<file path="src/rtl/rtttl_pkg.sv">
// Shared definitions for the RTTTL melody sequencer: song entry layout,
// sequencer states and tempo helpers.
package rtttl_pkg;

  localparam int ENTRY_W = 16;
  localparam int DUR_LSB = 0;
  localparam int DUR_W   = 3;
  localparam int DOT_BIT = 3;
  localparam int KEY_LSB = 4;
  localparam int KEY_W   = 4;
  localparam int OCT_LSB = 8;
  localparam int OCT_W   = 4;
  localparam int LEN_W   = 7;

  localparam logic [DUR_W-1:0] END_CODE_MIN = 3'd6;
  localparam logic [KEY_W-1:0] KEY_REST     = 4'd0;
  localparam logic [KEY_W-1:0] KEY_MAX      = 4'd12;

  typedef enum logic [1:0] {IDLE, FETCH, LOAD, PLAY} state_t;

  // Mirrors the bit layout above, MSB first.
  typedef struct packed {
    logic [3:0]       rsvd;
    logic [OCT_W-1:0] octave;
    logic [KEY_W-1:0] key;
    logic             dot;
    logic [DUR_W-1:0] dur;
  } entry_t;

  // Clock cycles per 1/64-note tick: a quarter note is 16 ticks.
  function automatic int unsigned calc_tick_cycles(input int unsigned clk_hz,
                                                   input int unsigned bpm);
    return 32'((64'(clk_hz) * 64'd60) / (64'(bpm) * 64'd16));
  endfunction

  // Length in ticks for duration codes 0..5, with optional dot (x1.5).
  function automatic logic [LEN_W-1:0] note_len(input logic [DUR_W-1:0] dur,
                                                input logic dot);
    logic [LEN_W-1:0] base;
    base = 7'd64 >> dur;
    return base + (dot ? (base >> 1) : 7'd0);
  endfunction

endpackage

</file>
<file path="src/rtl/rtttl_tick_gen.sv">
// Free-running tick divider: one-cycle tick every TICK_CYCLES enabled cycles,
// restartable with a synchronous clear so notes begin on a tick boundary.
module rtttl_tick_gen #(
  parameter int TICK_CYCLES = 60
) (
  input  logic clk,
  input  logic rstn,
  input  logic clr,
  input  logic en,
  output logic tick
);

  localparam int CNT_W = $clog2(TICK_CYCLES);
  localparam logic [CNT_W-1:0] LAST = CNT_W'(TICK_CYCLES - 1);

  logic [CNT_W-1:0] cnt;

  assign tick = en && (cnt == LAST);

  // NOTE: state registers are written with <= so every flop samples pre-edge values.
  always_ff @(posedge clk or negedge rstn) begin
    if (!rstn) begin
      cnt <= '0;
    end else if (clr) begin
      cnt <= '0;
    end else if (en) begin
      cnt <= tick ? '0 : cnt + 1'b1;
    end
  end

endmodule

</file>
<file path="src/rtl/rtttl_player.sv">
// Melody sequencer: walks a song ROM of packed note entries and drives
// octave plus one-hot key to the tone generator, timed in 1/64-note ticks.
module rtttl_player
  import rtttl_pkg::*;
#(
  parameter int CLK_HZ = 1_000_000,
  parameter int BPM    = 160,
  parameter int ADDR_W = 6,
  parameter int ARTIC  = 1
) (
  input  logic              clk,
  input  logic              rstn,
  input  logic              start,
  input  logic              stop,
  input  logic              loop_en,
  output logic [ADDR_W-1:0] rom_addr,
  input  logic [15:0]       rom_data,
  output logic [3:0]        octave,
  output logic [15:0]       note,
  output logic              busy,
  output logic              done
);

  localparam int TICK_CYCLES = int'(calc_tick_cycles(CLK_HZ, BPM));
  localparam logic [ADDR_W-1:0] ADDR_LAST = '1;

  if (TICK_CYCLES < 2) begin : g_bad_tempo
    $error("rtttl_player: CLK_HZ/BPM give a tick period below 2 cycles");
  end

  state_t           state;
  entry_t           entry;
  logic [LEN_W-1:0] remain;
  logic             tick;
  logic             tick_clr;
  logic             tick_en;
  logic             is_end;
  logic             key_ok;
  logic             end_hit;
  logic             restart;
  logic             unused_rsvd;

  assign entry       = entry_t'(rom_data);
  assign unused_rsvd = ^entry.rsvd;
  assign busy        = (state != IDLE);
  assign tick_clr    = (state == LOAD);
  assign tick_en     = (state == PLAY);
  assign is_end      = (entry.dur >= END_CODE_MIN);
  assign key_ok      = (entry.key != KEY_REST) && (entry.key <= KEY_MAX);

  // Song ends on an end marker or after playing the last ROM address.
  // An end marker at address 0 never loops, so an empty song cannot spin silently.
  always_comb begin
    end_hit = 1'b0;
    restart = 1'b0;
    if (state == LOAD && is_end) begin
      end_hit = 1'b1;
      restart = loop_en && (rom_addr != '0);
    end else if (state == PLAY && tick && remain == 7'd1 && rom_addr == ADDR_LAST) begin
      end_hit = 1'b1;
      restart = loop_en;
    end
  end

  rtttl_tick_gen #(.TICK_CYCLES(TICK_CYCLES)) u_tick_gen (
    .clk  (clk),
    .rstn (rstn),
    .clr  (tick_clr),
    .en   (tick_en),
    .tick (tick)
  );

  always_ff @(posedge clk or negedge rstn) begin
    if (!rstn) begin
      state    <= IDLE;
      rom_addr <= '0;
      octave   <= '0;
      note     <= '0;
      done     <= 1'b0;
      remain   <= '0;
    end else begin
      done <= 1'b0;
      if (stop) begin
        state    <= IDLE;
        rom_addr <= '0;
        octave   <= '0;
        note     <= '0;
      end else if (end_hit) begin
        rom_addr <= '0;
        if (restart) begin
          state <= FETCH;
        end else begin
          state  <= IDLE;
          done   <= 1'b1;
          octave <= '0;
          note   <= '0;
        end
      end else begin
        unique case (state)
          IDLE: begin
            if (start) begin
              state    <= FETCH;
              rom_addr <= '0;
            end
          end
          FETCH: state <= LOAD;
          LOAD: begin
            // Rests keep the previous octave so the tone generator stays in range.
            if (key_ok) begin
              octave <= entry.octave;
              note   <= 16'd1 << entry.key;
            end else begin
              note <= '0;
            end
            remain <= note_len(entry.dur, entry.dot);
            state  <= PLAY;
          end
          PLAY: begin
            if (tick) begin
              remain <= remain - 1'b1;
              if (ARTIC != 0 && remain == 7'd2) note <= '0;
              if (remain == 7'd1) begin
                rom_addr <= rom_addr + 1'b1;
                state    <= FETCH;
              end
            end
          end
          default: state <= IDLE;
        endcase
      end
    end
  end

endmodule
</file>
<file path="config.mk">
export PLATFORM = asap7
export DESIGN_NAME = rtttl_player
export DESIGN_NICKNAME = d
export VERILOG_FILES = /design/src/rtl/rtttl_pkg.sv /design/src/rtl/rtttl_tick_gen.sv /design/src/rtl/rtttl_player.sv
export SDC_FILE = /design/constraint.sdc
export NUM_CORES = 1
export LEC_CHECK = 0
export CAP_MARGIN = 10
export CORE_UTILIZATION = 60
export CORNER = TC
export DETAILED_ROUTE_END_ITERATION = 16
export DONT_BUFFER_PORTS = 1
export PLACE_DENSITY = 0.78
export SLEW_MARGIN = 20
export SYNTH_ARGS = -nofsm -noshare
export SYNTH_HDL_FRONTEND = slang
export SYNTH_SLANG_ARGS = --single-unit
</file>
<file path="constraint.sdc">
# times in ps, capacitances in fF
create_clock -name clk -period 470 [get_ports clk]
set_input_delay 0 -clock clk [delete_from_list [all_inputs] [get_ports clk]]
set_output_delay 0 -clock clk [all_outputs]
set_load 0.5 [all_outputs]
</file>
==> results of run 1 <==
-- cells in the mapped netlist, drive strengths merged --
cell	count
AND2	9
AND3	16
AND4	9
AND5	2
AO21	28
AO22	7
AO32	10
AOI21	8
AOI22	2
BUF	19
DFFASRHQN	47
INV	47
NAND2	21
NAND3	1
NOR2	17
NOR3	1
OA21	21
OA211	4
OAI21	20
OAI22	1
OR2	8
OR3	16
OR4	7
OR5	3
TIEHI	1
TIELO	1
XNOR2	1
-- state kept, by name (all words and copies together), names as in the netlist --
| name | flops |
|---|---|
| done | 1 |
| note | 12 |
| octave | 4 |
| remain | 7 |
| rom_addr | 6 |
| state | 2 |
| u_tick_gen.cnt | 15 |
-- cell families after synthesis --
family	share of synthesized area [%]
buffers and inverters	8.473
other	0.2050
and+or+nand+nor	23.78
AOI/OAI and AO/OA	25.42
xor gates and xnor gates	0.3758
DFF	41.75
-- layout by cell type (no fill, tap or decap), drive strengths merged --
| cell type | synthesis | routed |
|---|---|---|
| OAI22 | 1 | 1 |
| TIEHI | 1 | 47 |
| NOR2 | 17 | 17 |
| AND3 | 16 | 16 |
| NAND2 | 21 | 21 |
| OR5 | 3 | 3 |
| AND2 | 9 | 9 |
| OAI21 | 20 | 20 |
| INV | 47 | 50 |
| OR2 | 8 | 8 |
| NOR3 | 1 | 1 |
| OA211 | 4 | 4 |
| AOI21 | 8 | 8 |
| TIELO | 1 | 4 |
| OR3 | 16 | 16 |
| XNOR2 | 1 | 1 |
| AO32 | 10 | 10 |
| AO22 | 7 | 7 |
| NAND3 | 1 | 1 |
| OR4 | 7 | 7 |
| DFFASRHQN | 47 | 47 |
| AOI22 | 2 | 2 |
| BUF | 19 | 78 |
| AND5 | 2 | 2 |
| OA21 | 21 | 21 |
| AO21 | 28 | 28 |
| AND4 | 9 | 9 |
-- per-stage QoR --
stage	worst slack [ps]	hold WS, ps
floorplan	105.2	-21.16
detailed placement	84.14	-20.53
global placement	87.21	-20.46
CTS	64.27	0.4968
global route	46.07	3.002
finish	57.57	4.478
-- how the worst max path moves through the flow --
stage | from | endpoint | slack (ps) | cells after the start
2_1_floorplan | rom_addr[0] | note[11] | 105 | 9
3_3_place_gp | u_tick_gen.cnt[8] | remain[6] | 87 | 7
3_5_place_dp | rom_addr[0] | remain[6] | 84 | 7
4_1_cts | u_tick_gen.cnt[8] | remain[6] | 64 | 8
5_1_grt | rom_addr[0] | remain[6] | 46 | 8
6_report | rom_addr[0] | remain[6] | 58 | 8
-- worst max-delay path: cells and delay by family (launching register included) --
kind                   cells  cell delay, ps
AOI/OAI and AO/OA          3              92
DFF                        1              84
and+or+nand+nor            4             195
buffers and inverters      1              21
-- power by group through the flow --
stage / Clock [mW] / Combinational [mW] / Sequential [mW]
after floorplan: 0 / 0.122 / 0.135
after global placement: 0 / 0.119 / 0.141
after detailed placement: 0 / 0.121 / 0.141
after CTS: 0.0582 / 0.141 / 0.138
after global routing: 0.0614 / 0.150 / 0.140
final: 0.0572 / 0.143 / 0.139
-- routing by layer --
layer | track usage (%) | vias up | routed length, um
M1 | - | 1297 | -
M2 | 22.14 | 1805 | 283
M3 | 22.07 | 253 | 460
M4 | 2.698 | 25 | 96
M5 | 2.267 | 0 | 24
M6 | 0 | 0 | 0
M7 | 0 | - | 0
-- final cells by class --
cell class / instances / area [um2]
tie cells: 51 / 2.231
repair buffers: 73 / 5.380
flip-flops and latches: 47 / 17.82
inverters: 47 / 2.070
multi-input cells: 212 / 21.16
fillers: 338 / 16.74
clock inverters: 3 / 0.2916
clock buffers: 5 / 0.3645
well taps: 60 / 1.750
==> impl_results.html, run 1 <==
<table>
<tr><th>Metric</th><th>Value</th></tr>
<tr><th colspan="2">Clock tree</th></tr>
<tr><td>Root cell of the clock tree</td><td>BUFx2_ASAP7_75t_R</td></tr>
<tr><td>Number of buffers inserted by post-CTS setup repair</td><td>0</td></tr>
<tr><td>CTS tree</td><td>built</td></tr>
<tr><td>Clk slew on worst S/H paths</td><td>48 ps</td></tr>
<tr><td>Source-to-sink clock delay at the later pin of the worst-skew pair</td><td>59 ps</td></tr>
<tr><td>Number of sinks handled by clock tree synthesis</td><td>47</td></tr>
<tr><td>Cells resized by post-CTS repair</td><td>0</td></tr>
<tr><td>Post-cts hold buffer count</td><td>69</td></tr>
<tr><td>Total number of H-tree levels</td><td>2</td></tr>
<tr><td>Number of buffers on the longest clock path</td><td>2</td></tr>
<tr><td>CTS buffer count</td><td>5</td></tr>
<tr><th colspan="2">GRT</th></tr>
<tr><td>Wire length of the first global-routing pass</td><td>1.468 mm</td></tr>
<tr><td>Global-route usage over all layers</td><td>10.16%</td></tr>
<tr><td>Total gr overflow</td><td>0</td></tr>
<tr><td>Largest net degree at the start of global routing</td><td>48</td></tr>
<tr><td>Via count of the first global-routing pass</td><td>3,173</td></tr>
<tr><th colspan="2">Power</th></tr>
<tr><td>Static Leak</td><td>35.08 nW</td></tr>
<tr><td>PD cells</td><td>6634 mW/mm2</td></tr>
<tr><td>Sequential fraction of design power</td><td>41.0%</td></tr>
<tr><td>Switching power total</td><td>0.1443 mW</td></tr>
<tr><td>Clock network fraction of design power</td><td>16.9%</td></tr>
<tr><td>Gate power share</td><td>42.1%</td></tr>
<tr><td>Worst vdd rail ir drop</td><td>1.637 mV</td></tr>
<tr><td>Power Internal</td><td>0.1944 mW</td></tr>
<tr><td>Total power of the final layout</td><td>0.3387 mW</td></tr>
<tr><td>Sw frac</td><td>42.59%</td></tr>
<tr><th colspan="2">Cells and area</th></tr>
<tr><td>N_diodes</td><td>0</td></tr>
<tr><td>Area grow syn2layout</td><td>19.64%</td></tr>
<tr><td>Final cell area excluding filler cells</td><td>51.06 um2</td></tr>
<tr><td>Number of cells in the finished layout apart from fillers</td><td>498</td></tr>
<tr><td>Finished Core Util</td><td>75.31%</td></tr>
<tr><td>Count of nets after finishing</td><td>458</td></tr>
<tr><td>Fraction of layout cells with a size suffix above 1</td><td>28.54%</td></tr>
<tr><th colspan="2">Worst setup path</th></tr>
<tr><td>Largest stage delay on the critical path</td><td>84 ps</td></tr>
<tr><td>Series of cell instances along the critical path</td><td>OR3x1 &gt; OR2x2 &gt; OR5x1 &gt; OA21x2 &gt; AND3x1 &gt; OA21x2 &gt; OAI21x1 &gt; BUFx2</td></tr>
<tr><td>Register-to-register setup slack</td><td>58 ps</td></tr>
<tr><td>Standard cell with the maximum stage delay on the critical path</td><td>DFFASRHQNx1_ASAP7_75t_R</td></tr>
<tr><td>Worst reg2reg path endpoint</td><td>remain[6]</td></tr>
<tr><td>Critical Path End Type</td><td>flip-flop</td></tr>
<tr><td>Startpoint of the worst register-to-register path</td><td>rom_addr[0]</td></tr>
<tr><td>Reg2reg path depth</td><td>8</td></tr>
<tr><td>Sort of element at the start of the critical path</td><td>flip-flop</td></tr>
<tr><td>CP Class</td><td>reg2reg</td></tr>
<tr><td>Worst endpoint data arrival time</td><td>455 ps</td></tr>
<tr><td>Data required time of the critical path</td><td>513 ps</td></tr>
<tr><td>Crit-path max FO</td><td>12</td></tr>
<tr><td>CP dominant cell by count</td><td>OA21x2_ASAP7_75t_R</td></tr>
<tr><th colspan="2">Run</th></tr>
<tr><td>Max-cap violations</td><td>0</td></tr>
<tr><th colspan="2">Detailed routing</th></tr>
<tr><td>Average vias per placed instance</td><td>6.787</td></tr>
<tr><td>Antenna-violating nets left</td><td>0</td></tr>
<tr><td>Number of DRC violations after detailed routing</td><td>0</td></tr>
<tr><td>DRT Pass-1 Iters</td><td>3</td></tr>
<tr><td>Post-DR wirelength/cell</td><td>1.737 um</td></tr>
<tr><td>Sum of routed wire length over all layers</td><td>865 um</td></tr>
<tr><td>Total number of vias</td><td>3,380</td></tr>
<tr><td>Iter 0 DRT Violations</td><td>68</td></tr>
<tr><th colspan="2">Yosys</th></tr>
<tr><td>Mapped Avg Cell Area</td><td>0.1305 um2</td></tr>
<tr><td>Cell types with the largest area share after synthesis</td><td>DFFASRHQNx1_ASAP7_75t_R (42%), AO21x1_ASAP7_75t_R (5.7%), OAI21x1_ASAP7_75t_R (5.5%)</td></tr>
<tr><td>Number of synthesized register bits</td><td>47</td></tr>
<tr><td>Number of warnings issued by yosys</td><td>1</td></tr>
<tr><td>Count of mapped cells out of synthesis</td><td>327</td></tr>
<tr><td>Syn Std Cell Area</td><td>42.68 um2</td></tr>
<tr><td>Seq/Total Area, Yosys</td><td>41.75%</td></tr>
<tr><td>Area fraction of the dominant cell type after synthesis</td><td>41.75%</td></tr>
<tr><td>Library cell occupying the most area in the post-synthesis netlist</td><td>DFFASRHQNx1_ASAP7_75t_R</td></tr>
<tr><td>Netlist cell types</td><td>30</td></tr>
<tr><th colspan="2">STA</th></tr>
<tr><td>Min Tclk post-route</td><td>412.4 ps</td></tr>
<tr><td>Unrepaired setup endpoints after global routing</td><td>false</td></tr>
<tr><td>Final Max Tran Viols</td><td>0</td></tr>
<tr><td>Final setup violation count</td><td>0</td></tr>
<tr><td>Post-route fraction of the period consumed by the critical path</td><td>87.75%</td></tr>
<tr><td>Transition time at the pin with the least slew margin</td><td>212.3 ps</td></tr>
<tr><td>Fmax</td><td>2425 MHz</td></tr>
<tr><td>Final clock skew</td><td>6.661 ps</td></tr>
<tr><td>Rel. slew slack</td><td>33.65%</td></tr>
<tr><td>Number of hold-slack violations in the final timing report</td><td>0</td></tr>
<tr><td>Final TNS setup</td><td>0 ps</td></tr>
<tr><th colspan="2">Placed design</th></tr>
<tr><td>Cell Area, Placed</td><td>45.37 um2</td></tr>
<tr><td>Quantity of I/O buffers inserted on ports</td><td>0</td></tr>
<tr><td>HPWL after detailed placement</td><td>567.6 um</td></tr>
<tr><td>Cells after DPL</td><td>421</td></tr>
<tr><td>Routability-driven placement congestion ratio</td><td>0.5582</td></tr>
<tr><th colspan="2">Floorplanning</th></tr>
<tr><td>Die Outline Area</td><td>108.8 um2</td></tr>
<tr><td>Total core area</td><td>67.80 um2</td></tr>
<tr><td>Die span in y</td><td>10.43 um</td></tr>
<tr><td>Count of pins on the block boundary</td><td>49</td></tr>
<tr><td>Starting density of the core</td><td>62.95%</td></tr>
<tr><td>Die Wd</td><td>10.43 um</td></tr>
<tr><td>Floorplan row count</td><td>30</td></tr>
<tr><th colspan="2">Hold path</th></tr>
<tr><td>Hold Path Class</td><td>in2async</td></tr>
<tr><th colspan="2">Run status</th></tr>
<tr><td>Status</td><td>completed</td></tr>
</table>
No activity file was read; power rests on OpenSTA's default activity.
==> run 2, diff against run 1 <==
--- a/config.mk
+++ b/config.mk
@@ -5,13 +5,13 @@
 export SDC_FILE = /design/constraint.sdc
 export NUM_CORES = 1
 export LEC_CHECK = 0
+export ABC_AREA = 1
 export CAP_MARGIN = 10
 export CORE_UTILIZATION = 60
 export CORNER = TC
 export DETAILED_ROUTE_END_ITERATION = 16
 export DONT_BUFFER_PORTS = 1
 export PLACE_DENSITY = 0.78
-export SLEW_MARGIN = 20
 export SYNTH_ARGS = -nofsm -noshare
 export SYNTH_HDL_FRONTEND = slang
 export SYNTH_SLANG_ARGS = --single-unit
==> constraint.sdc (replaced) <==
# times in ps, capacitances in fF
create_clock -name clk -period 470 [get_ports clk]
set_input_delay 0 -clock clk [delete_from_list [all_inputs] [get_ports clk]]
set_output_delay 0 -clock clk [all_outputs]
set_load 10 [all_outputs]
==> run 2 against run 1 <==
  * Via count rose by 8.6%
  * Sequential share of layout area down 3.6 points
  * Synthesized cell count grew 17%
  * Clock skew barely moved
  * Maximum frequency is 7.1% lower
  * Largest power group unchanged
  * Area after synthesis rose by 14%
  * Final area up 12%
  * Clock power increased by 7.5%
  * Highest routed layer unchanged
  * Sequential power decreased by 11%
  * Routed wire length is 7.1% higher
  * The flow now finishes with violations (hold timing)
==> impl_results.html, run 2 <==
<table>
<tr><th>Metric</th><th>Value</th></tr>
<tr><th colspan="2">Run status</th></tr>
<tr><td>Status</td><td>complete, but fails checks</td></tr>
<tr><td>Violated checks</td><td>hold timing</td></tr>
<tr><th colspan="2">STA</th></tr>
<tr><td>Min Tclk post-route</td><td>444.0 ps (+31.56 ps)</td></tr>
<tr><td>Final TNS setup</td><td>0 ps (unchanged)</td></tr>
<tr><td>Final setup violation count</td><td>0 (unchanged)</td></tr>
<tr><td>Rel. slew slack</td><td>43.72% (+10 points)</td></tr>
<tr><td>Fmax</td><td>2252 MHz (-7.1%)</td></tr>
<tr><td>Final clock skew</td><td>6.616 ps (-0.04475 ps)</td></tr>
<tr><td>Number of hold-slack violations in the final timing report</td><td>1 (+1)</td></tr>
<tr><td>Post-route fraction of the period consumed by the critical path</td><td>94.47% (+6.7 points)</td></tr>
<tr><td>Transition time at the pin with the least slew margin</td><td>180.1 ps (-32.24 ps)</td></tr>
<tr><td>Unrepaired setup endpoints after global routing</td><td>false</td></tr>
<tr><td>Final Max Tran Viols</td><td>0 (unchanged)</td></tr>
<tr><td>Hold_ws</td><td>-2.634 ps (-7.112 ps)</td></tr>
<tr><th colspan="2">Yosys</th></tr>
<tr><td>Syn Std Cell Area</td><td>48.70 um2 (+14%)</td></tr>
<tr><td>Post-synthesis async set-or-reset flop share</td><td>100.0% (unchanged)</td></tr>
<tr><td>Count leader, synth</td><td>INVx1_ASAP7_75t_R</td></tr>
<tr><td>Area fraction of the dominant cell type after synthesis</td><td>36.59% (-5.2 points)</td></tr>
<tr><td>Ys flop type</td><td>DFFASRHQNx1_ASAP7_75t_R</td></tr>
<tr><td>Number of synthesized register bits</td><td>47 (unchanged)</td></tr>
<tr><td>Netlist cell types</td><td>29 (-3.3%)</td></tr>
<tr><td>Commonest cells in the netlist</td><td>INVx1_ASAP7_75t_R (72), DFFASRHQNx1_ASAP7_75t_R (47), OAI21x1_ASAP7_75t_R (43)</td></tr>
<tr><td>Library cell occupying the most area in the post-synthesis netlist</td><td>DFFASRHQNx1_ASAP7_75t_R</td></tr>
<tr><td>Cell types with the largest area share after synthesis</td><td>DFFASRHQNx1_ASAP7_75t_R (37%), OAI21x1_ASAP7_75t_R (10%), INVx1_ASAP7_75t_R (6.5%)</td></tr>
<tr><td>Seq/Total Area, Yosys</td><td>36.59% (-5.2 points)</td></tr>
<tr><td>Mapped Avg Cell Area</td><td>0.1271 um2 (-2.6%)</td></tr>
<tr><td>Count of mapped cells out of synthesis</td><td>383 (+17%)</td></tr>
<tr><td>Number of warnings issued by yosys</td><td>1 (unchanged)</td></tr>
<tr><th colspan="2">GRT</th></tr>
<tr><td>Largest net degree at the start of global routing</td><td>39 (-19%)</td></tr>
<tr><td>Total gr overflow</td><td>0 (unchanged)</td></tr>
<tr><td>Via count of the first global-routing pass</td><td>3,484 (+9.8%)</td></tr>
<tr><td>Wire length of the first global-routing pass</td><td>1.552 mm (+5.7%)</td></tr>
<tr><td>Global-route usage over all layers</td><td>9.532% (-0.62 points)</td></tr>
<tr><th colspan="2">Worst setup path</th></tr>
<tr><td>Largest stage delay on the critical path</td><td>95 ps (+11 ps)</td></tr>
<tr><td>Critical Path End Type</td><td>flip-flop</td></tr>
<tr><td>Sort of element at the start of the critical path</td><td>flip-flop</td></tr>
<tr><td>CP Class</td><td>reg2reg</td></tr>
<tr><td>Worst endpoint data arrival time</td><td>503 ps (+48 ps)</td></tr>
<tr><td>Standard cell with the maximum stage delay on the critical path</td><td>DFFASRHQNx1_ASAP7_75t_R</td></tr>
<tr><td>Crit. Startpoint</td><td>state[0]</td></tr>
<tr><td>Series of cell instances along the critical path</td><td>NOR2x2 &gt; NAND2x1 &gt; NOR2x1 &gt; NAND3x1 &gt; NAND2x1 &gt; INVx1 &gt; AND3x1 &gt; BUFx3 &gt; INVx1 &gt; NAND2x2 &gt; OAI21x1 &gt; BUFx2</td></tr>
<tr><td>Startpoint of the worst register-to-register path</td><td>state[0]</td></tr>
<tr><td>Crit-path max FO</td><td>15 (+3)</td></tr>
<tr><td>Category of cells accounting for the largest share of critical-path delay</td><td>simple AND/OR/NAND/NOR gates</td></tr>
<tr><td>Data required time of the critical path</td><td>529 ps (+16 ps)</td></tr>
<tr><td>Register-to-register setup slack</td><td>26 ps (-32 ps)</td></tr>
<tr><td>Count of buffering cells on the critical path with inverters included</td><td>4 (+3)</td></tr>
<tr><td>Reg2reg path depth</td><td>12 (+4)</td></tr>
<tr><td>Worst reg2reg path endpoint</td><td>note[4]</td></tr>
<tr><th colspan="2">Power</th></tr>
<tr><td>PD cells</td><td>6994 mW/mm2 (+5.4%)</td></tr>
<tr><td>Static Leak</td><td>40.43 nW (+15%)</td></tr>
<tr><td>Worst vdd rail ir drop</td><td>2.723 mV (+66%)</td></tr>
<tr><td>Total power of the final layout</td><td>0.3987 mW (+18%)</td></tr>
<tr><th colspan="2">Floorplanning</th></tr>
<tr><td>Die span in y</td><td>11.01 um (+5.5%)</td></tr>
<tr><td>Count of pins on the block boundary</td><td>49 (unchanged)</td></tr>
<tr><td>Floorplan row count</td><td>33 (+10%)</td></tr>
<tr><td>Total core area</td><td>79.87 um2 (+18%)</td></tr>
<tr><td>Die Outline Area</td><td>121.2 um2 (+11%)</td></tr>
<tr><td>Die Wd</td><td>11.01 um (+5.5%)</td></tr>
<tr><td>Starting density of the core</td><td>60.97% (-2.0 points)</td></tr>
<tr><th colspan="2">Cells and area</th></tr>
<tr><td>Finished Core Util</td><td>71.38% (-3.9 points)</td></tr>
<tr><td>N_diodes</td><td>0 (unchanged)</td></tr>
<tr><td>Flip-flop count of the largest register, all copies and words added</td><td>15 (unchanged)</td></tr>
<tr><td>Leading cell types in the layout, fill and taps excluded</td><td>INVx1_ASAP7_75t_R (72), BUFx2_ASAP7_75t_R (64), DFFASRHQNx1_ASAP7_75t_R (47), TIEHIx1_ASAP7_75t_R (47), OAI21x1_ASAP7_75t_R (43)</td></tr>
<tr><td>Top register by number of flip-flops</td><td>u_tick_gen.cnt</td></tr>
<tr><td>Most common library cell in the layout ignoring fill and taps</td><td>INVx1_ASAP7_75t_R</td></tr>
<tr><td>Count of nets after finishing</td><td>512 (+12%)</td></tr>
<tr><td>Area grow syn2layout</td><td>17.07%</td></tr>
<tr><td>Number of cells in the finished layout apart from fillers</td><td>558 (+12%)</td></tr>
<tr><td>Fillers</td><td>408 (+21%)</td></tr>
<tr><td>Largest regs</td><td>u_tick_gen.cnt (15), note (12), remain (7)</td></tr>
<tr><td>Fraction of layout cells with a size suffix above 1</td><td>21.75% (-6.8 points)</td></tr>
<tr><th colspan="2">Detailed routing</th></tr>
<tr><td>DRT Pass-1 Iters</td><td>4 (+1)</td></tr>
<tr><td>Total number of vias</td><td>3,671 (+8.6%)</td></tr>
<tr><td>Average vias per placed instance</td><td>6.579 (-3.1%)</td></tr>
<tr><td>Iter 0 DRT Violations</td><td>75 (+10%)</td></tr>
<tr><td>Antenna-violating nets left</td><td>0 (unchanged)</td></tr>
<tr><td>Number of DRC violations after detailed routing</td><td>0 (unchanged)</td></tr>
<tr><td>Post-DR wirelength/cell</td><td>1.659 um (-4.5%)</td></tr>
<tr><td>Sum of routed wire length over all layers</td><td>926 um (+7.1%)</td></tr>
<tr><th colspan="2">Placed design</th></tr>
<tr><td>Routability-driven placement congestion ratio</td><td>0.5768 (+3.3%)</td></tr>
<tr><td>HPWL after detailed placement</td><td>658.9 um (+16%)</td></tr>
<tr><td>Cells after DPL</td><td>491 (+17%)</td></tr>
<tr><td>Quantity of I/O buffers inserted on ports</td><td>0 (unchanged)</td></tr>
<tr><th colspan="2">Clock tree</th></tr>
<tr><td>Cells resized by post-CTS repair</td><td>0 (unchanged)</td></tr>
<tr><td>CTS buffer count</td><td>5 (unchanged)</td></tr>
<tr><td>Total number of H-tree levels</td><td>2 (unchanged)</td></tr>
<tr><td>CTS tree</td><td>built</td></tr>
<tr><td>Root cell of the clock tree</td><td>BUFx2_ASAP7_75t_R</td></tr>
<tr><td>Clk slew on worst S/H paths</td><td>44 ps (-4 ps)</td></tr>
<tr><td>Number of buffers on the longest clock path</td><td>2 (unchanged)</td></tr>
<tr><td>Source-to-sink clock delay at the later pin of the worst-skew pair</td><td>56 ps (-2 ps)</td></tr>
<tr><td>Number of sinks handled by clock tree synthesis</td><td>47 (unchanged)</td></tr>
<tr><th colspan="2">Run</th></tr>
<tr><td>Max-cap violations</td><td>0 (unchanged)</td></tr>
<tr><th colspan="2">Hold path</th></tr>
<tr><td>Hold Path Class</td><td>in2async</td></tr>
</table>
run 2: cell count changes in the layout (fill, tap and decap cells not counted), moves of 8 or more:
cell / before / now
BUFx2_ASAP7_75t_R: 74 / 64
NAND2x1_ASAP7_75t_R: 21 / 34
OAI21x1_ASAP7_75t_R: 20 / 43
AND3x1_ASAP7_75t_R: 16 / 35
NAND3x1_ASAP7_75t_R: 1 / 18
AO21x1_ASAP7_75t_R: 28 / 19
OR3x1_ASAP7_75t_R: 16 / 2
INVx1_ASAP7_75t_R: 46 / 72
OR2x2_ASAP7_75t_R: 8 / 0
OA21x2_ASAP7_75t_R: 21 / 10
NOR2x1_ASAP7_75t_R: 17 / 33
run 2: cell type report:
cell class / instances / area, um2 / area share (%)
multi-input combinational: 249 / 26.32 / 46.16
sequential: 47 / 17.82 / 31.25
timing repair buffer: 64 / 4.768 / 8.363
inverter: 73 / 3.237 / 5.678
tie: 51 / 2.231 / 3.913
tap: 66 / 1.925 / 3.376
clock buffer: 8 / 0.7144 / 1.253
run 2: how the worst max path moves through the flow:
stage | end | slack, ps | depth (start not counted)
after floorplan | note[11] | 90 | 9
after global placement | note[10] | 48 | 10
after detailed placement | note[10] | 42 | 11
after CTS | note[4] | 18 | 12
after global routing | note[4] | 12 | 12
final | note[4] | 26 | 12
run 2: routing by layer:
metal	vias to the layer above	wire length [um]	global-route usage, %
M7	-	0	0
M6	0	0	0
M5	0	28	2.060
M4	34	101	2.512
M3	244	475	20.47
M2	1982	321	21.13
M1	1411	-	-
run 2: cells by family after synthesis:
logic type,synth area share (%)
other,0.1796
and+or+nand+nor,31.71
xor gates and xnor gates,0.9880
AOI/OAI and AO/OA,21.35
DFF,36.59
buffers and inverters,9.192
run 2: where the power goes:
part | leakage, nW | switching (mW) | internal [mW]
Clock | 0.784 | 0.0376 | 0.0239
Sequential | 6.92 | 0.0226 | 0.102
Combinational | 32.7 | 0.143 | 0.0698
run 2: stage by stage:
stage          worst slack (ps)  area (um2)  hold slack (ps)
2_1_floorplan             89.96       50.84           -21.16
3_3_place_gp              47.79       51.96           -19.92
3_5_place_dp              41.58       51.96           -20.05
4_1_cts                   17.51       56.76           0.1044
5_1_grt                   12.36       57.01           0.3532
6_report                  26.00       57.01           -2.634
run 2: what timing repair did:
| action | in CTS | in global routing |
|---|---|---|
| endpoints found under the setup margin | 0 | 1 |
| hold endpoints to repair | 79 | 1 |
| hold buffers | 56 | 1 |
| setup buffers | 0 | 2 |
run 2: tightest hold or removal path, stage by stage:
cell,delay (ps)
BUFx2_ASAP7_75t_R,13
BUFx2_ASAP7_75t_R,16
BUFx2_ASAP7_75t_R,71
==> run 3, diff against run 2 <==
--- a/config.mk
+++ b/config.mk
@@ -9,6 +9,7 @@
 export CAP_MARGIN = 10
 export CORE_UTILIZATION = 60
 export CORNER = TC
+export CTS_BUF_LIST = BUFx2_ASAP7_75t_R
 export DETAILED_ROUTE_END_ITERATION = 16
 export DONT_BUFFER_PORTS = 1
 export PLACE_DENSITY = 0.78
==> constraint.sdc (replaced) <==
# times in ps, capacitances in fF
create_clock -name clk -period 560 [get_ports clk]
set_input_delay 0 -clock clk [delete_from_list [all_inputs] [get_ports clk]]
set_output_delay 0 -clock clk [all_outputs]
set_load 10 [all_outputs]
==> run 3 against run 2 <==
  * The run now ends clean
  * Die area did not move
  * Clock skew is 0.38 ps lower
  * Cell count fell by 0.54%
  * Combinational power is 17% lower
  * Sequential share of layout area rose by 0.25 points
  * Final area is 0.79% lower
  * Utilization shrank 0.57 points
  * Largest cell class unchanged
  * Largest power group unchanged
  * Highest routed layer unchanged
==> impl_results.html, run 3 (synthesis results as in run 2) <==
<table>
<tr><th>Metric</th><th>Value</th></tr>
<tr><th colspan="2">Placed design</th></tr>
<tr><td>HPWL after detailed placement</td><td>648 um (-1.7%)</td></tr>
<tr><td>Quantity of I/O buffers inserted on ports</td><td>0 (unchanged)</td></tr>
<tr><td>Cells after DPL</td><td>488 (-0.61%)</td></tr>
<tr><td>Cell Area, Placed</td><td>51.70 um2 (-0.50%)</td></tr>
<tr><td>Routability-driven placement congestion ratio</td><td>0.5655 (-2.0%)</td></tr>
<tr><th colspan="2">Worst setup path</th></tr>
<tr><td>Category of cells accounting for the largest share of critical-path delay</td><td>simple AND/OR/NAND/NOR gates</td></tr>
<tr><td>Standard cell with the maximum stage delay on the critical path</td><td>DFFASRHQNx1_ASAP7_75t_R</td></tr>
<tr><td>Worst endpoint data arrival time</td><td>484 ps (-19 ps)</td></tr>
<tr><td>Data required time of the critical path</td><td>601 ps (+72 ps)</td></tr>
<tr><td>Count of buffering cells on the critical path with inverters included</td><td>2 (-2)</td></tr>
<tr><td>Series of cell instances along the critical path</td><td>INVx1 &gt; AND4x1 &gt; NAND2x1 &gt; OAI21x1 &gt; NOR2x2 &gt; AOI21x1 &gt; NOR2x1 &gt; AOI21x1 &gt; BUFx2</td></tr>
<tr><td>Largest stage delay on the critical path</td><td>83 ps (-12 ps)</td></tr>
<tr><td>CP dominant cell by count</td><td>AOI21x1_ASAP7_75t_R</td></tr>
<tr><td>Crit-path max FO</td><td>8 (-7)</td></tr>
<tr><td>Critical Path End Type</td><td>flip-flop</td></tr>
<tr><td>Sort of element at the start of the critical path</td><td>flip-flop</td></tr>
<tr><td>CP Class</td><td>reg2reg</td></tr>
<tr><th colspan="2">Clock tree</th></tr>
<tr><td>Clk slew on worst S/H paths</td><td>43 ps (about the same)</td></tr>
<tr><td>Source-to-sink clock delay at the later pin of the worst-skew pair</td><td>57 ps (about the same)</td></tr>
<tr><td>Number of buffers on the longest clock path</td><td>2 (unchanged)</td></tr>
<tr><td>Post-cts hold buffer count</td><td>58 (+3.6%)</td></tr>
<tr><td>Total number of H-tree levels</td><td>2 (unchanged)</td></tr>
<tr><td>CTS tree</td><td>built</td></tr>
<tr><td>Number of sinks handled by clock tree synthesis</td><td>47 (unchanged)</td></tr>
<tr><td>Root cell of the clock tree</td><td>BUFx2_ASAP7_75t_R</td></tr>
<tr><td>Cells resized by post-CTS repair</td><td>0 (unchanged)</td></tr>
<tr><td>Number of buffers inserted by post-CTS setup repair</td><td>0 (unchanged)</td></tr>
<tr><td>CTS buffer count</td><td>5 (unchanged)</td></tr>
<tr><th colspan="2">Floorplanning</th></tr>
<tr><td>Floorplan row count</td><td>33 (unchanged)</td></tr>
<tr><td>Die Wd</td><td>11.01 um (unchanged)</td></tr>
<tr><td>Starting density of the core</td><td>60.97% (unchanged)</td></tr>
<tr><td>Count of pins on the block boundary</td><td>49 (unchanged)</td></tr>
<tr><td>Die Outline Area</td><td>121.2 um2 (unchanged)</td></tr>
<tr><td>Total core area</td><td>79.87 um2 (unchanged)</td></tr>
<tr><td>Die span in y</td><td>11.01 um (unchanged)</td></tr>
<tr><th colspan="2">STA</th></tr>
<tr><td>Final Max Tran Viols</td><td>0 (unchanged)</td></tr>
<tr><td>Number of hold-slack violations in the final timing report</td><td>0 (-1)</td></tr>
<tr><td>Fmax</td><td>2258 MHz (+0.25%)</td></tr>
<tr><td>Hold_ws</td><td>1.877 ps (+4.511 ps)</td></tr>
<tr><td>Unrepaired setup endpoints after global routing</td><td>false</td></tr>
<tr><td>Final setup violation count</td><td>0 (unchanged)</td></tr>
<tr><td>Min Tclk post-route</td><td>442.9 ps (-1.118 ps)</td></tr>
<tr><td>Rel. slew slack</td><td>59.89% (+16 points)</td></tr>
<tr><td>Final clock skew</td><td>6.233 ps (-0.3831 ps)</td></tr>
<tr><td>Final TNS setup</td><td>0 ps (unchanged)</td></tr>
<tr><td>Transition time at the pin with the least slew margin</td><td>128.4 ps (-51.72 ps)</td></tr>
<tr><td>Post-route fraction of the period consumed by the critical path</td><td>79.09% (-15 points)</td></tr>
<tr><th colspan="2">Detailed routing</th></tr>
<tr><td>Antenna-violating nets left</td><td>0 (unchanged)</td></tr>
<tr><td>Number of DRC violations after detailed routing</td><td>0 (unchanged)</td></tr>
<tr><td>DRT M2 WL</td><td>302 um (-5.9%)</td></tr>
<tr><td>M4 routed wirelength</td><td>102 um (+0.99%)</td></tr>
<tr><td>Sum of routed wire length over all layers</td><td>877 um (-5.3%)</td></tr>
<tr><td>Average vias per placed instance</td><td>6.477 (-1.5%)</td></tr>
<tr><td>Post-DR wirelength/cell</td><td>1.580 um (-4.8%)</td></tr>
<tr><td>Iter 0 DRT Violations</td><td>86 (+15%)</td></tr>
<tr><td>DRT Pass-1 Iters</td><td>4 (unchanged)</td></tr>
<tr><td>M3 routed WL</td><td>446 um (-6.1%)</td></tr>
<tr><td>Total number of vias</td><td>3,595 (-2.1%)</td></tr>
<tr><th colspan="2">Cells and area</th></tr>
<tr><td>Fraction of layout cells with a size suffix above 1</td><td>21.27% (-0.48 points)</td></tr>
<tr><td>Leading cell types in the layout, fill and taps excluded</td><td>INVx1_ASAP7_75t_R (72), BUFx2_ASAP7_75t_R (64), DFFASRHQNx1_ASAP7_75t_R (47), TIEHIx1_ASAP7_75t_R (47), OAI21x1_ASAP7_75t_R (43)</td></tr>
<tr><td>Top register by number of flip-flops</td><td>u_tick_gen.cnt</td></tr>
<tr><td>Area grow syn2layout</td><td>16.14%</td></tr>
<tr><td>Finished Core Util</td><td>70.81% (-0.57 points)</td></tr>
<tr><td>Largest regs</td><td>u_tick_gen.cnt (15), note (12), remain (7)</td></tr>
<tr><td>Final cell area excluding filler cells</td><td>56.56 um2 (-0.79%)</td></tr>
<tr><td>Number of cells in the finished layout apart from fillers</td><td>555 (-0.54%)</td></tr>
<tr><td>Fillers</td><td>433 (+6.1%)</td></tr>
<tr><td>N_diodes</td><td>0 (unchanged)</td></tr>
<tr><td>Multi-input logic area</td><td>26.32 um2 (unchanged)</td></tr>
<tr><td>Flip-flop count of the largest register, all copies and words added</td><td>15 (unchanged)</td></tr>
<tr><td>Count of nets after finishing</td><td>509 (-0.59%)</td></tr>
<tr><td>Storage element area</td><td>17.82 um2 (unchanged)</td></tr>
<tr><td>Most common library cell in the layout ignoring fill and taps</td><td>INVx1_ASAP7_75t_R</td></tr>
<tr><th colspan="2">Power</th></tr>
<tr><td>Worst vdd rail ir drop</td><td>1.887 mV (-31%)</td></tr>
<tr><td>Sw frac</td><td>52.54% (+1.6 points)</td></tr>
<tr><td>PD cells</td><td>5712 mW/mm2 (-18%)</td></tr>
<tr><td>Gate power share</td><td>54.4% (+1.0 points)</td></tr>
<tr><td>Clock network fraction of design power</td><td>13.4% (-2.0 points)</td></tr>
<tr><td>Static Leak</td><td>39.48 nW (-2.3%)</td></tr>
<tr><td>Power Internal</td><td>0.1533 mW (-22%)</td></tr>
<tr><td>Sequential fraction of design power</td><td>32.2% (+1.0 points)</td></tr>
<tr><td>Switching power total</td><td>0.1697 mW (-16%)</td></tr>
<tr><th colspan="2">Hold path</th></tr>
<tr><td>Hold Path Class</td><td>in2reg</td></tr>
<tr><th colspan="2">GRT</th></tr>
<tr><td>Via count of the first global-routing pass</td><td>3,419 (-1.9%)</td></tr>
<tr><td>Global-route usage over all layers</td><td>9.315% (-0.22 points)</td></tr>
<tr><td>Wire length of the first global-routing pass</td><td>1.521 mm (-2.0%)</td></tr>
<tr><td>Largest net degree at the start of global routing</td><td>28 (-28%)</td></tr>
<tr><td>Total gr overflow</td><td>0 (unchanged)</td></tr>
<tr><th colspan="2">Run</th></tr>
<tr><td>Max-cap violations</td><td>0 (unchanged)</td></tr>
<tr><th colspan="2">Run status</th></tr>
<tr><td>Status</td><td>completed</td></tr>
</table>
## run 3: area by class of cell
class                      count  share of cell area [%]
tie                           51                   3.944
tap                           66                   3.403
clock buffer                   5                  0.6445
multi-input combinational    249                   46.53
clock inverter                 3                  0.3351
timing repair buffer          61                   7.914
inverter                      73                   5.723
sequential                    47                   31.50
## run 3: worst paths after layout
check                             from                  to  slack [ps]  cells after the start
setup / recovery           rom_addr[4]            state[0]         117                      9
hold / removal             rom_data[4]             note[7]           2                      6
setup reg to reg           rom_addr[4]            state[0]         117                      9
hold reg to reg              octave[1]           octave[1]          54                      1
max in group asynchronous         rstn  u_tick_gen.cnt[13]         510                      5
min in group asynchronous         rstn   u_tick_gen.cnt[0]          13                      5
## run 3: tightest hold or removal path, stage by stage
cell and delay (ps):
AND3x1_ASAP7_75t_R 13, BUFx2_ASAP7_75t_R 17, NAND2x1_ASAP7_75t_R 8, BUFx2_ASAP7_75t_R 17, OAI21x1_ASAP7_75t_R 8, BUFx2_ASAP7_75t_R 18
## run 3: routing by layer
layer,vias up,track usage [%],share of wire [%]
M1,1405,-,-
M2,1931,20.13,34
M3,231,20.09,51
M4,28,2.842,12
M5,0,2.060,3.1
M6,0,0,0
M7,-,0,0
## run 3: per-stage QoR
stage                     total power, mW  setup slack [ps]
after floorplan                    0.2600             180.0
after global placement             0.2662             141.8
after detailed placement           0.2681             138.4
after CTS                          0.3219             117.6
after global routing               0.3348             101.7
final                              0.3231             117.1
## run 3: power by group through the flow
stage | sequential [mW] | combinational (mW) | clock (mW)
2_1_floorplan | 0.105 | 0.155 | 0
3_3_place_gp | 0.106 | 0.160 | 0
3_5_place_dp | 0.107 | 0.162 | 0
4_1_cts | 0.104 | 0.175 | 0.0434
5_1_grt | 0.105 | 0.183 | 0.0463
6_report | 0.104 | 0.176 | 0.0432
